## config.mk

```make
export PLATFORM = asap7
export DESIGN_NAME = sprite_blitter
export DESIGN_NICKNAME = d
export VERILOG_FILES = /design/src/rtl/sprite_blitter.sv
export SDC_FILE = /design/constraint.sdc
export NUM_CORES = 1
export LEC_CHECK = 0
export BUFFER_PORTS_ARGS = -buffer_cell BUFx2_ASAP7_75t_R
export CAP_MARGIN = 10
export CORE_MARGIN = 1
export CORE_UTILIZATION = 55
export CORNER = WC
export CTS_CLUSTER_DIAMETER = 5
export DETAILED_ROUTE_END_ITERATION = 7
export GPL_ROUTABILITY_DRIVEN = 0
export MAX_ROUTING_LAYER = M5
export PLACE_DENSITY = 0.82
export SLEW_MARGIN = 20
export SYNTH_ARGS = -nofsm -noshare
export SYNTH_HDL_FRONTEND = slang
export SYNTH_SLANG_ARGS = --single-unit
```

## constraint.sdc

```tcl
# times in ps, capacitances in fF
create_clock -name clock -period 2660 [get_ports clock]
set_input_delay 798 -clock clock [delete_from_list [all_inputs] [get_ports clock]]
set_output_delay 798 -clock clock [all_outputs]
set_load 2 [all_outputs]
```

## src/rtl/sprite_blitter.sv

```systemverilog
// Sprite compositor: box test and ROM addressing for the heart sprite, then a
// colour-key merge onto the background stream with a fixed 3-cycle latency.
module sprite_blitter #(
    parameter int          SPR_W      = 20,
    parameter int          SPR_H      = 18,
    parameter int          SCALE_LOG2 = 0,
    parameter logic [11:0] KEY_RGB    = 12'hFFF
) (
    input  logic       clock,
    input  logic       resetn,
    input  logic       frame_start,
    input  logic [9:0] sprite_x,
    input  logic [9:0] sprite_y,
    input  logic       sprite_en,
    input  logic [9:0] px_x,
    input  logic [9:0] px_y,
    input  logic       px_valid,
    input  logic       hsync_in,
    input  logic       vsync_in,
    input  logic [3:0] bg_r,
    input  logic [3:0] bg_g,
    input  logic [3:0] bg_b,
    output logic [8:0] rom_addr,
    input  logic [7:0] rom_r,
    input  logic [7:0] rom_g,
    input  logic [7:0] rom_b,
    output logic [3:0] out_r,
    output logic [3:0] out_g,
    output logic [3:0] out_b,
    output logic       hsync_out,
    output logic       vsync_out,
    output logic       px_valid_out,
    output logic       sprite_hit
);

    localparam int BOX_W = SPR_W << SCALE_LOG2;
    localparam int BOX_H = SPR_H << SCALE_LOG2;

    logic [9:0]  sx_q, sx_d, sy_q, sy_d;
    logic        sen_q, sen_d;
    logic [8:0]  rom_addr_q, rom_addr_d;
    logic        hit1_q, hit1_d, hit2_q, hit2_d;
    logic [11:0] bg1_q, bg1_d, bg2_q, bg2_d;
    logic        hs1_q, hs1_d, hs2_q, hs2_d, hs3_q, hs3_d;
    logic        vs1_q, vs1_d, vs2_q, vs2_d, vs3_q, vs3_d;
    logic        vld1_q, vld1_d, vld2_q, vld2_d, vld3_q, vld3_d;
    logic [11:0] out_rgb_q, out_rgb_d;
    logic        hit3_q, hit3_d;

    logic [10:0] dx_s, dy_s;
    logic [9:0]  col_s, row_s;
    logic        in_box_s;
    logic [8:0]  addr_s;
    logic [11:0] tex_s;
    logic        opaque_s;
    logic        rom_unused_s;

    assign rom_unused_s = ^{rom_r[7:4], rom_g[7:4], rom_b[7:4]};

    // Box test and texel address; 11-bit differences keep off-screen positions from wrapping into the box
    always_comb begin
        dx_s     = {1'b0, px_x} - {1'b0, sx_q};
        dy_s     = {1'b0, px_y} - {1'b0, sy_q};
        col_s    = dx_s[9:0] >> SCALE_LOG2;
        row_s    = dy_s[9:0] >> SCALE_LOG2;
        in_box_s = sen_q && px_valid
                   && !dx_s[10] && (dx_s[9:0] < 10'(BOX_W))
                   && !dy_s[10] && (dy_s[9:0] < 10'(BOX_H));
        addr_s   = 9'(row_s * 10'(SPR_W) + col_s);
        tex_s    = {rom_r[3:0], rom_g[3:0], rom_b[3:0]};
        opaque_s = hit2_q && (tex_s != KEY_RGB);
    end

    // Next-state for shadow registers and the three pipeline stages
    always_comb begin
        sx_d  = sx_q;
        sy_d  = sy_q;
        sen_d = sen_q;
        if (frame_start) begin
            sx_d  = sprite_x;
            sy_d  = sprite_y;
            sen_d = sprite_en;
        end else begin
            sx_d  = sx_q;
        end

        rom_addr_d = in_box_s ? addr_s : 9'd0;
        hit1_d     = in_box_s;
        bg1_d      = {bg_r, bg_g, bg_b};
        hs1_d      = hsync_in;
        vs1_d      = vsync_in;
        vld1_d     = px_valid;

        hit2_d = hit1_q;
        bg2_d  = bg1_q;
        hs2_d  = hs1_q;
        vs2_d  = vs1_q;
        vld2_d = vld1_q;

        hs3_d  = hs2_q;
        vs3_d  = vs2_q;
        vld3_d = vld2_q;
        hit3_d = opaque_s && vld2_q;
        if (!vld2_q) begin
            out_rgb_d = 12'h000;
        end else if (opaque_s) begin
            out_rgb_d = tex_s;
        end else begin
            out_rgb_d = bg2_q;
        end
    end

    // State registers; reset flushes the whole pipeline immediately
    always_ff @(posedge clock or negedge resetn) begin
        if (!resetn) begin
            sx_q       <= 10'd0;
            sy_q       <= 10'd0;
            sen_q      <= 1'b0;
            rom_addr_q <= 9'd0;
            hit1_q     <= 1'b0;
            hit2_q     <= 1'b0;
            hit3_q     <= 1'b0;
            bg1_q      <= 12'h000;
            bg2_q      <= 12'h000;
            hs1_q      <= 1'b0;
            hs2_q      <= 1'b0;
            hs3_q      <= 1'b0;
            vs1_q      <= 1'b0;
            vs2_q      <= 1'b0;
            vs3_q      <= 1'b0;
            vld1_q     <= 1'b0;
            vld2_q     <= 1'b0;
            vld3_q     <= 1'b0;
            out_rgb_q  <= 12'h000;
        end else begin
            sx_q       <= sx_d;
            sy_q       <= sy_d;
            sen_q      <= sen_d;
            rom_addr_q <= rom_addr_d;
            hit1_q     <= hit1_d;
            hit2_q     <= hit2_d;
            hit3_q     <= hit3_d;
            bg1_q      <= bg1_d;
            bg2_q      <= bg2_d;
            hs1_q      <= hs1_d;
            hs2_q      <= hs2_d;
            hs3_q      <= hs3_d;
            vs1_q      <= vs1_d;
            vs2_q      <= vs2_d;
            vs3_q      <= vs3_d;
            vld1_q     <= vld1_d;
            vld2_q     <= vld2_d;
            vld3_q     <= vld3_d;
            out_rgb_q  <= out_rgb_d;
        end
    end

    assign rom_addr     = rom_addr_q;
    assign out_r        = out_rgb_q[11:8];
    assign out_g        = out_rgb_q[7:4];
    assign out_b        = out_rgb_q[3:0];
    assign hsync_out    = hs3_q;
    assign vsync_out    = vs3_q;
    assign px_valid_out = vld3_q;
    assign sprite_hit   = hit3_q;

endmodule

```

Yosys cells after proc, flatten, opt, wreduce, memory -nomap -nowiden
Cells that the tools add are included.

Register bits after elaboration: 78. Logic and storage cells: 38.

$add $sub $neg: 3. Multiply operators: 1. Order comparisons: 2. Equality and inequality tests: 1. Multiplexer cells: 3. Reduce and logical (&&, ||, !) cells: 9.

Operator list (number): $mux W12 (2); $sub A10 B10 Y11 (2); $lt A10 B5 Y1 const B (2); $ne A12 B12 Y1 const B (1); $mul A10 B3 Y7 const B (1); $add A9 B9 Y9 (1); $mux W9 (1); $logic_and A1 B1 Y1 (7); $logic_not A1 Y1 (2).

Logic depth before layout (Yosys ltp)
Gate-level depths: netlist (run 1).

Depth in word-level cells: 7. Mapped depth: 18. Mapped depth without buffers: 17.

Least setup slack after synthesis (run 1)
Ideal clock, no wire load.

Path type: input port to flip-flop. Start point: input px_x[0]. End point: register rom_addr_q[0], in the netlist rom_addr[0]. Setup time: 34.0 ps. Data arrival time: 1556.8 ps. Setup slack: 1069.1 ps. Stages: 17. Buffers on the path: 1. Cells stage by stage: OR2x2 -> INVx1 -> FAx1 -> MAJx2 -> MAJx2 -> MAJx2 -> MAJx2 -> INVx1 -> FAx1 -> INVx1 -> FAx1 -> OR4x1 -> OR5x1 -> AOI211x1 -> AND5x1 -> BUFx6f -> OA21x2.

Word-level cells in the longest chain between the ends: 7. Elaborated cells between the ends (all ways): 9. Classes of those cells: add/sub: 2; order compare: 1; mux: 1; reduce/logical: 5.

Ends and longest elaborated chain: from (decl) (RTL line 15) `input logic [9:0] px_x,`; $sub A10 B10 Y11 (*) (RTL line 62) `dx_s = {1'b0, px_x} - {1'b0, sx_q};`; branches (longest 2 deep; another with $lt A10 B5 Y1); $logic_and A1 B1 Y1 (*) (RTL line 67) `&& !dx_s[10] && (dx_s[9:0] < 10'(BOX_W))`; $logic_and A1 B1 Y1 (*) (2 in a row) (RTL line 68) `&& !dy_s[10] && (dy_s[9:0] < 10'(BOX_H));`; net hit1_d (RTL line 42) `logic hit1_q, hit1_d, hit2_q, hit2_d;`; $mux W9 (*) (RTL line 87) `rom_addr_d = in_box_s ? addr_s : 9'd0;`; net rom_addr_d[0] (RTL line 41) `logic [8:0] rom_addr_q, rom_addr_d;`; to (signal assigned) (RTL line 139) `rom_addr_q <= rom_addr_d;`; to (decl) (RTL line 41).

Mark *: on every way through the listed nets, which the timed path passes. A chain may end at the register's enable or synchronous reset.

Worst setup path in the final report (run 1)
Start point: input px_x[0]. End point: register rom_addr_q[4], in the netlist rom_addr[4].

Word-level cells in the longest chain between the ends: 7. Elaborated cells between the ends (all ways): 9. Classes of those cells: add/sub: 2; order compare: 1; mux: 1; reduce/logical: 5.

Ends and longest elaborated chain (RTL line): $sub A10 B10 Y11 (*) (62); branches (longest 5 deep; another with $lt A10 B5 Y1); $mux W9 (*) (87); net rom_addr_d[4] (41).

Marked as above.

==> summary.md, run 1 <==
| Metric | Value |
|---|---|
| Status | `finished clean` |
| Distinct cells, synth | `31` |
| Routed Antenna Nets | `0` |
| Post-DP HPWL | `739 µm` |
| M4 routed WL | `~84 µm` |
| Clk Latency, worst-skew pair | `101 ps` |
| Die Width | `12.2 µm` |
| Synth Flop Type | `DFFASRHQNx1` |
| M2 WL | `298 µm` |
| Vias post-DR | `3478` |
| Mapped Cells | `367` |
| Number of diodes | `0` |
| Die ar. | `149 µm²` |
| Resize count post-CTS | `0` |
| Area of the multi-input gates | `around 23 µm²` |
| Final wirelength | `894 µm` |
| Port bufs | `95` |
| Clk buf depth | `2` |
| Routed len/inst | `between 1 and 1.5 µm` |
| Fillers | `510` |
| Total Power | `~64 µW` |
| PwrDens | `920 mW/mm²` |
| Setup Fix Bufs, Post-CTS | `0` |
| Fin Clk Skew | `between 10 and 15 ps` |
| Setup Crit Path Kind | `primary input to flip-flop` |
| First-pass GRT wire length | `1510 µm` |
| Startpoint types | `primary input` |
| Max Cap Viol | `0` |
| Unrepaired setup endpoints after global routing | `no` |
| Cell row count | `37` |
| Setup TNS | `0 ps` |
| Via density | `5.73` |
| Register bit total from synthesis | `78` |
| Total Routing Usage GR | `between 10 and 15%` |
| Rel. slew slack | `31.6%` |
| Mapped Area | `57.4 µm²` |
| Critical Path Sink Type | `flip-flop` |
| Post-synth top area cell | `DFFASRHQNx1` |
| DRT Pass-1 Iters | `4` |
| Tightest Pin Transition | `219 ps` |
| Synth Warn # | `1` |
| Core footprint | `around 100 µm²` |
| Clock Sinks | `78` |
| Final Net Count | `between 600 and 700` |
| CTS tree | `built` |
| Die Y | `12.2 µm` |
| Final Cycle Share | `60.0%` |
| Slew Limit Fails | `0` |
| Inserted Clock Buffers | `9` |
| Hold crit path type | `flip-flop to flip-flop` |
| Largest net degree at the start of global routing | `46` |
| Total gr overflow | `0` |
| I/O pins | `approximately 110` |
| Fin Hold WS | `56.5 ps` |
| Drc violations | `0` |
| Post-synth top area share | `between 50 and 60%` |
| Initial Utilization | `56.6%` |
| Max Freq | `roughly 630 MHz` |
| CTS H-Tree Depth | `3` |
| Area Growth Syn to Fin | `21.9%` |
| Vias in the first global route | `3433` |
| Tmin final | `1595 ps` |
| Non-filler cells, final | `607` |
| Storage cell area | `29.6 µm²` |
| Hold-fix buffers, CTS | `0` |
| Synth top area cells | `DFFASRHQNx1 (52%), XNOR2x2 (7.0%), INVx1 (5.6%), FAx1 (3.9%), MAJx2 (3.7%)` |
| Lkg Pwr | `between 0.5 and 0.6 µW` |
| Most common cell in the netlist | `DFFASRHQNx1` |
| Commonest cells post-synth | `DFFASRHQNx1 (78), INVx1 (73), XNOR2x2 (25)` |
| Initial DRC count | `between 100 and 150` |
| Average cell area after synthesis | `between 0.15 and 0.2 µm²` |
| Crit Path Max Fanout | `10` |
| Post-synth ARST share | `100%` |
| Req. time, crit path | `2727 ps` |
| Clk slew on worst S/H paths | `62 ps` |
| Placed cell count | `591` |
| Final hold violations | `0` |
| CTS Root Cell | `BUFx2` |
| Worst Path Arrival | `about 1700 ps` |
| Final-report setup violation count | `0` |
| M3 WL | `443 µm` |
| Share of cells above drive strength 1 | `38.3%` |
| Worst VDD drop | `approximately 0.39 mV` |
| Seq/Total Area, Yosys | `51.5%` |
-- path summary, 6_finish.rpt --
check                      slack, ps  cells after the start     endpoint      start
max in group asynchronous       1772                      2  rom_addr[8]     resetn
hold reg to reg                   57                      1    bg2_q[11]  bg1_q[11]
min in group asynchronous        706                      1      sx_q[3]     resetn
setup / recovery                1065                     17  rom_addr[4]    px_x[0]
setup reg to reg                1664                     16  rom_addr[4]    sx_q[0]
hold / removal                    57                      1    bg2_q[11]  bg1_q[11]
-- power by group --
| group | internal [µW] | leakage (µW) | switching (µW) |
|---|---|---|---|
| clock network | 6.37 | 0.0256 | 9.90 |
| registers | 21.5 | 0.181 | 1.14 |
| logic | 13.6 | 0.379 | 11.3 |
-- critical path: stages --
cell and delay [ps]:
BUFx2 25, OR2x2 38, INVx1 23, FAx1 39, MAJx2 53, MAJx2 48
MAJx2 45, MAJx2 44, INVx1 20, FAx1 38, INVx1 31, FAx1 135
OR4x1 78, OR5x1 68, AOI211x1 27, AND5x1 98, AND2x2 49
-- cells in the final DEF, fill, tap and decap left out, drive strengths merged --
master     Yosys  routed
BUF           23     108
DFFASRHQN     78      78
TIEHI          1      78
INV           73      76
XNOR2         27      27
NAND2         21      21
AO21          21      21
AND2          19      19
NOR2          17      17
MAJ           16      16
OA211         13      13
FA            11      11
OA21           8       8
XOR2           5       5
OR3            5       5
AO221          5       5
OR2            4       4
OAI21          4       4
AND3           2       2
OAI22          2       2
OR5            2       2
AOI211         2       2
AND5           2       2
AND4           2       2
OA221          1       1
AOI21          1       1
OA31           1       1
OR4            1       1
CKINVDC        0       1
-- flip-flops by register name, summed over array words and instances, names as in the netlist, 9 cells and up --
name       flops
rom_addr       9
sx_q          10
bg2_q         12
sy_q          10
bg1_q         12
out_rgb_q     12
-- layer usage --
metal | part of all wire, % | up-vias | track usage [%]
M1 | - | 1354 | -
M2 | 33 | 1879 | 16.2
M3 | 50 | 192 | 15.8
M4 | 9.4 | 53 | 2.43
M5 | 7.7 | 0 | 4.42
M6 | 0 | 0 | -
M7 | 0 | - | -
-- cells by family (layout without fill, tap and decap cells) --
kind of cell	count (synthesis)	count (layout)	synth area share, %
AND/OR/NAND/NOR	75	75	11.7
other	1	78	0.0762
flip-flops	78	78	51.5
XOR/XNOR	32	32	8.99
AO/OA/AOI/OAI	58	58	11.5
adder cells (fa/ha/maj)	27	27	7.57
buffers and inverters	96	185	8.66
-- stage by stage --
stage | area (µm²) | util [%] | worst slack, ps
finish | 70.0 | 69.0 | 1065
global route | 70.0 | 69.0 | 1044
CTS | 70.0 | 69.0 | 1070
detailed placement | 68.2 | 67.2 | 964
global placement | 68.2 | 67.2 | 970
floorplan | 60.8 | - | 1069
-- area by class of cell --
cell class              count  share of cell area, %
flip-flops and latches     78                   42.3
multi-input cells         192                   32.6
repair buffers             96                   10.0
well taps                  74                   3.08
clock inverters             4                  0.938
inverters                  73                   4.56
tie cells                  78                   4.88
clock buffers              12                   1.63
No activity file was read; power rests on OpenSTA's default activity.
==> run 2: changes to the inputs <==
==> constraint.sdc (replaced) <==
# times in ps, capacitances in fF
create_clock -name clock -period 1540 [get_ports clock]
set_input_delay 462 -clock clock [delete_from_list [all_inputs] [get_ports clock]]
set_output_delay 462 -clock clock [all_outputs]
set_load 2 [all_outputs]
==> run 2 against run 1 <==
  * Power up 69%
  * Largest power group unchanged
  * Register-to-register slack worse by 1100 ps
  * Count of clock-buffer cells in the layout fell by 1
  * Die area did not move
  * Via count down 0.98%
  * Worst setup slack worse by 780 ps
  * Cell count unchanged
==> summary.md, run 2 (synthesis gave the netlist of run 1 again) <==
| Metric | Value |
|---|---|
| Storage cell area | `just under 30 µm²` |
| FF-to-FF End | `rom_addr[1]` |
| Most used routing layer | `M2` |
| Proportion of power drawn by combinational gates | `40.1%` |
| R2r startpoint | `sx_q[0]` |
| P_sw | `38.7 µW` |
| Final Cycle Share | `81.3%` |
| Final Net Count | `622` |
| Setup Crit Path Kind | `primary input to flip-flop` |
| Clk buf depth | `2` |
| Initial DRC count | `71` |
| Setup TNS | `0 ps` |
| Fillers | `504` |
| Tmin final | `1253 ps` |
| Clk slew on worst S/H paths | `around 63 ps` |
| CTS Root Cell | `BUFx2` |
| Routed Antenna Nets | `0` |
| Commonest cells after routing, fill and taps aside | `BUFx2 (104), DFFASRHQNx1 (78), TIEHIx1 (78)` |
| Area of the multi-input gates | `22.8 µm²` |
| Lkg Pwr | `0.581 µW` |
| Die ar. | `149 µm²` |
| Die Width | `12.2 µm` |
| Status | `finished clean` |
| Rel. slew slack | `between 30% and 40%` |
| Slew Limit Fails | `0` |
| GR M2 Demand/Resource | `about 16%` |
| Crit Path Max Fanout | `10` |
| Fin Hold WS | `55.2 ps` |
| Tightest Pin Transition | `223 ps` |
| Reg2Reg Depth | `16` |
| Routed len/inst | `1.47 µm` |
| GR Util M3 | `15.7%` |
| Area Growth Syn to Fin | `21.6%` |
| Worst Path Arrival | `1320 ps` |
| Post-Route Utilization | `a little under 70%` |
| Hold Path Depth | `1` |
| Port bufs | `95` |
| Cell row count | `37` |
| Hold endpoint | `bg2_q[11]` |
| DRT Pass-1 Iters | `3` |
| Clk Latency, worst-skew pair | `101 ps` |
| Switching Fraction | `35.5%` |
| Critical Path Sink Type | `flip-flop` |
| Internal power | `69.6 µW` |
| CTS H-Tree Depth | `3` |
| Setup Fix Bufs, Post-CTS | `0` |
| PwrDens | `1560 mW/mm²` |
| Vias in the first global route | `approximately 3400` |
| M4 Use GR | `2.97%` |
| Fin Clk Skew | `approximately 11 ps` |
| Unrepaired setup endpoints after global routing | `no` |
| Total Routing Usage GR | `10.3%` |
| Post-DP HPWL | `746 µm` |
| Max Cap Viol | `0` |
| Die Y | `12.2 µm` |
| Final-report setup violation count | `0` |
| Core footprint | `101 µm²` |
| Req. time, crit path | `1607 ps` |
| Most common cell after layout, fill and taps aside | `BUFx2` |
| Clock Sinks | `78` |
| Leading registers by flop count | `bg1_q: 12 flops, bg2_q: 12 flops, out_rgb_q: 12 flops` |
| Via density | `5.67` |
| Max Freq | `~800 MHz` |
| Inserted Clock Buffers | `9` |
| Hold-fix buffers, CTS | `0` |
| Final wirelength | `892 µm` |
| FF-to-FF setup slack | `551 ps` |
| Number of diodes | `0` |
| Largest net degree at the start of global routing | `46` |
| Resize count post-CTS | `0` |
| Hold crit path type | `flip-flop to flip-flop` |
| Final hold violations | `0` |
| Seq pwr share | `36.0%` |
| Power share of the clock group | `between 20% and 30%` |
| Hold Startpoint | `bg1_q[11]` |
| First-pass GRT wire length | `between 1500 and 2000 µm` |
| Vias post-DR | `3444` |
| I/O pins | `108` |
| Total gr overflow | `0` |
| Startpoint types | `primary input` |
| Drc violations | `0` |
| Initial Utilization | `56.6%` |
| CTS tree | `built` |
| Worst VDD drop | `0.806 mV` |
| Share of cells above drive strength 1 | `38.3%` |
run 2: cell type report:
cell class	count	share of cell area, %
well taps	74	3.09
tie cells	78	4.89
inverters	73	4.57
clock inverters	5	1.02
repair buffers	96	10.1
multi-input cells	192	32.7
clock buffers	11	1.34
flip-flops and latches	78	42.4
run 2: how the worst max path moves through the flow:
stage | start | to | depth (start not counted) | slack [ps]
3_5_place_dp | px_x[0] | rom_addr[8] | 17 | 182
3_3_place_gp | px_x[0] | rom_addr[3] | 17 | 188
4_1_cts | px_x[0] | rom_addr[1] | 17 | 288
6_report | px_x[0] | rom_addr[1] | 17 | 287
5_1_grt | px_x[0] | rom_addr[1] | 17 | 266
2_1_floorplan | px_x[0] | rom_addr[0] | 17 | 285
run 2: power groups by stage:
stage               Combinational [µW]  Sequential [µW]  Clock [µW]
global route                      45.9             39.4        28.0
finish                            43.7             39.2        25.9
global placement                  42.8             40.2           0
detailed placement                43.7             40.3           0
CTS                               43.8             39.2        26.4
floorplan                         37.4             39.9           0
run 2: worst max-delay path, stage by stage:
cell and delay (ps):
BUFx2 25, OR2x2 37, INVx1 23, FAx1 40, MAJx2 53, MAJx2 47
MAJx2 45, MAJx2 43, INVx1 19, FAx1 38, INVx1 31, FAx1 134
OR4x1 77, OR5x1 68, AOI211x1 27, AND5x1 97, AND2x2 49
run 2: per-stage QoR:
stage	cell area, µm²	setup slack (ps)	std cells	total power [µW]
after global placement	68.2	188	591	83.0
after floorplan	60.8	285	444	77.3
after global routing	69.8	266	607	113
final	69.8	287	607	109
after CTS	69.8	288	607	109
after detailed placement	68.2	182	591	84.0
run 2: metal layers:
metal | part of all wire, % | routed length [µm]
M2 | 34 | 302
M3 | 49 | 434
M4 | 8.7 | 78
M5 | 8.6 | 77
M6 | 0 | 0
M7 | 0 | 0
==> run 3: changes to the inputs <==
==> constraint.sdc (replaced) <==
# times in ps, capacitances in fF
create_clock -name clock -period 1165 [get_ports clock]
set_input_delay 349.5 -clock clock [delete_from_list [all_inputs] [get_ports clock]]
set_output_delay 349.5 -clock clock [all_outputs]
set_load 2 [all_outputs]
==> run 3 against run 2 <==
  * Register-to-register slack lost 330 ps
  * Combinational power grew 33%
  * Worst setup slack lost 190 ps
  * Core utilization grew 0.98 points
  * Sequential cell count is the same
  * Routed wire length grew 0.78%
  * Count of clock-buffer cells in the layout shrank 1
  * Via count grew 2.0%
  * Critical path type unchanged
==> summary.md, run 3 (synthesis gave the netlist of run 1 again) <==
| Metric | Value |
|---|---|
| Tightest Pin Transition | `224 ps` |
| Die ar. | `149 µm²` |
| Lkg Pwr | `around 0.59 µW` |
| Switching Fraction | `between 30% and 40%` |
| Final Cycle Share | `92.0%` |
| Clk buf depth | `2` |
| Share of cells above drive strength 1 | `roughly two fifths` |
| Clock Sinks | `roughly 80` |
| Setup Crit Path Kind | `primary input to flip-flop` |
| Internal power | `~93 µW` |
| Vias post-DR | `3512` |
| Startpoint types | `primary input` |
| FF-to-FF setup slack | `224 ps` |
| Fin Clk Skew | `13.1 ps` |
| Commonest cells after routing, fill and taps aside | `BUFx2 (113), DFFASRHQNx1 (78), TIEHIx1 (78)` |
| Hold-fix buffers, CTS | `0` |
| Req. time, crit path | `between 1000 and 1500 ps` |
| Post-DP HPWL | `about 730 µm` |
| Inserted Clock Buffers | `9` |
| Fillers | `502` |
| PwrDens | `2060 mW/mm²` |
| Leading registers by flop count | `bg1_q: 12 flops, bg2_q: 12 flops, out_rgb_q: 12 flops` |
| Final Net Count | `between 600 and 700` |
| Initial Utilization | `a little under three fifths` |
| Hold crit path type | `flip-flop to flip-flop` |
| Final-report setup violation count | `0` |
| Seq pwr share | `35.5%` |
| Final wirelength | `899 µm` |
| Crit Path Max Fanout | `10` |
| Most common cell after layout, fill and taps aside | `BUFx2` |
| Via density | `between 5 and 6` |
| Worst Path Arrival | `around 1100 ps` |
| Total gr overflow | `0` |
| Routed len/inst | `roughly 1.5 µm` |
| Slew Limit Fails | `0` |
| CTS tree | `built` |
| Setup Fix Bufs, Post-CTS | `0` |
| Vias in the first global route | `3597` |
| CTS H-Tree Depth | `3` |
| Rel. slew slack | `29.9%` |
| Setup ws final | `93.0 ps` |
| Place WS | `-15.1 ps` |
| Tmin final | `1072 ps` |
| Status | `finished clean` |
| Total Power | `146 µW` |
| Port bufs | `95` |
| Area of the multi-input gates | `22.8 µm²` |
| Final instance area | `between 70 and 80 µm²` |
| Largest net degree at the start of global routing | `46` |
| Critical Path Sink Type | `flip-flop` |
| Die Width | `12.2 µm` |
| First-pass GRT wire length | `1550 µm` |
| Clk Latency, worst-skew pair | `around 100 ps` |
| Post-Route Utilization | `69.8%` |
| Max Freq | `slightly above 900 MHz` |
| Routed Antenna Nets | `0` |
| Proportion of power drawn by combinational gates | `39.9%` |
| Dpl cell area | `68.9 µm²` |
| Drc violations | `0` |
| Initial DRC count | `97` |
| Number of diodes | `0` |
| I/O pins | `roughly 110` |
| DRT Pass-1 Iters | `4` |
| Cell row count | `37` |
| Max Cap Viol | `0` |
| Unrepaired setup endpoints after global routing | `no` |
| Resize count post-CTS | `0` |
| Reg2Reg Depth | `15` |
| Hold Path Depth | `1` |
| Power share of the clock group | `24.5%` |
| Die Y | `12.2 µm` |
| Clk slew on worst S/H paths | `63 ps` |
| Worst VDD drop | `0.773 mV` |
| Core footprint | `101 µm²` |
| Total Routing Usage GR | `10.4%` |
| Area Growth Syn to Fin | `23.4%` |
| Fin Hold WS | `between 50 and 60 ps` |
| Final hold violations | `0` |
| CTS Root Cell | `BUFx2` |
| Storage cell area | `29.6 µm²` |
| P_sw | `52.3 µW` |
==> run 3: final timing paths <==
check / startpoint / to
min: vld1_q / vld2_q
max in group asynchronous: resetn / bg2_q[4]
min in group asynchronous: resetn / sx_q[4]
max: px_y[0] / rom_addr[1]
min reg2reg: vld1_q / vld2_q
max reg2reg: sy_q[0] / rom_addr[1]
==> run 3: cell type report <==
cell class | instances | area share [%]
Tap cell | 74 | 3.05
Clock inverter | 6 | 1.48
Inverter | 73 | 4.51
Sequential cell | 78 | 41.8
Tie cell | 78 | 4.82
Timing Repair Buffer | 106 | 11.0
Clock buffer | 10 | 1.21
Multi-Input combinational cell | 192 | 32.2
==> run 3: critical path: stages <==
cell and delay [ps]:
BUFx2 27, NOR2x1 23, FAx1 42, MAJx2 53
MAJx2 46, MAJx2 44, MAJx2 45, FAx1 50
FAx1 50, AND3x1 37, OR5x1 71, OR4x1 59
OR5x1 69, AOI211x1 28, AND5x1 97, AND2x2 48
==> run 3: power by group through the flow <==
stage / clock network (µW) / logic [µW] / registers [µW]
after global routing: 38.8 / 61.4 / 52.1
after CTS: 36.5 / 58.6 / 51.8
after global placement: 0 / 57.5 / 53.1
final: 35.8 / 58.2 / 51.8
after floorplan: 0 / 49.4 / 52.7
after detailed placement: 0 / 58.4 / 53.2
==> run 3: stage by stage <==
| stage | setup TNS [ps] | instances |
|---|---|---|
| 2_1_floorplan | 0 | 444 |
| 3_3_place_gp | -26.8 | 601 |
| 3_5_place_dp | -118 | 601 |
| 4_1_cts | 0 | 617 |
| 5_1_grt | 0 | 617 |
| 6_report | 0 | 617 |
==> run 3: layer usage <==
metal	wire length (µm)	global-route usage, %	share of wire (%)
M2	319	17.0	35
M3	431	15.6	48
M4	81	2.67	9.0
M5	66	4.26	7.3
M6	0	-	0
M7	0	-	0
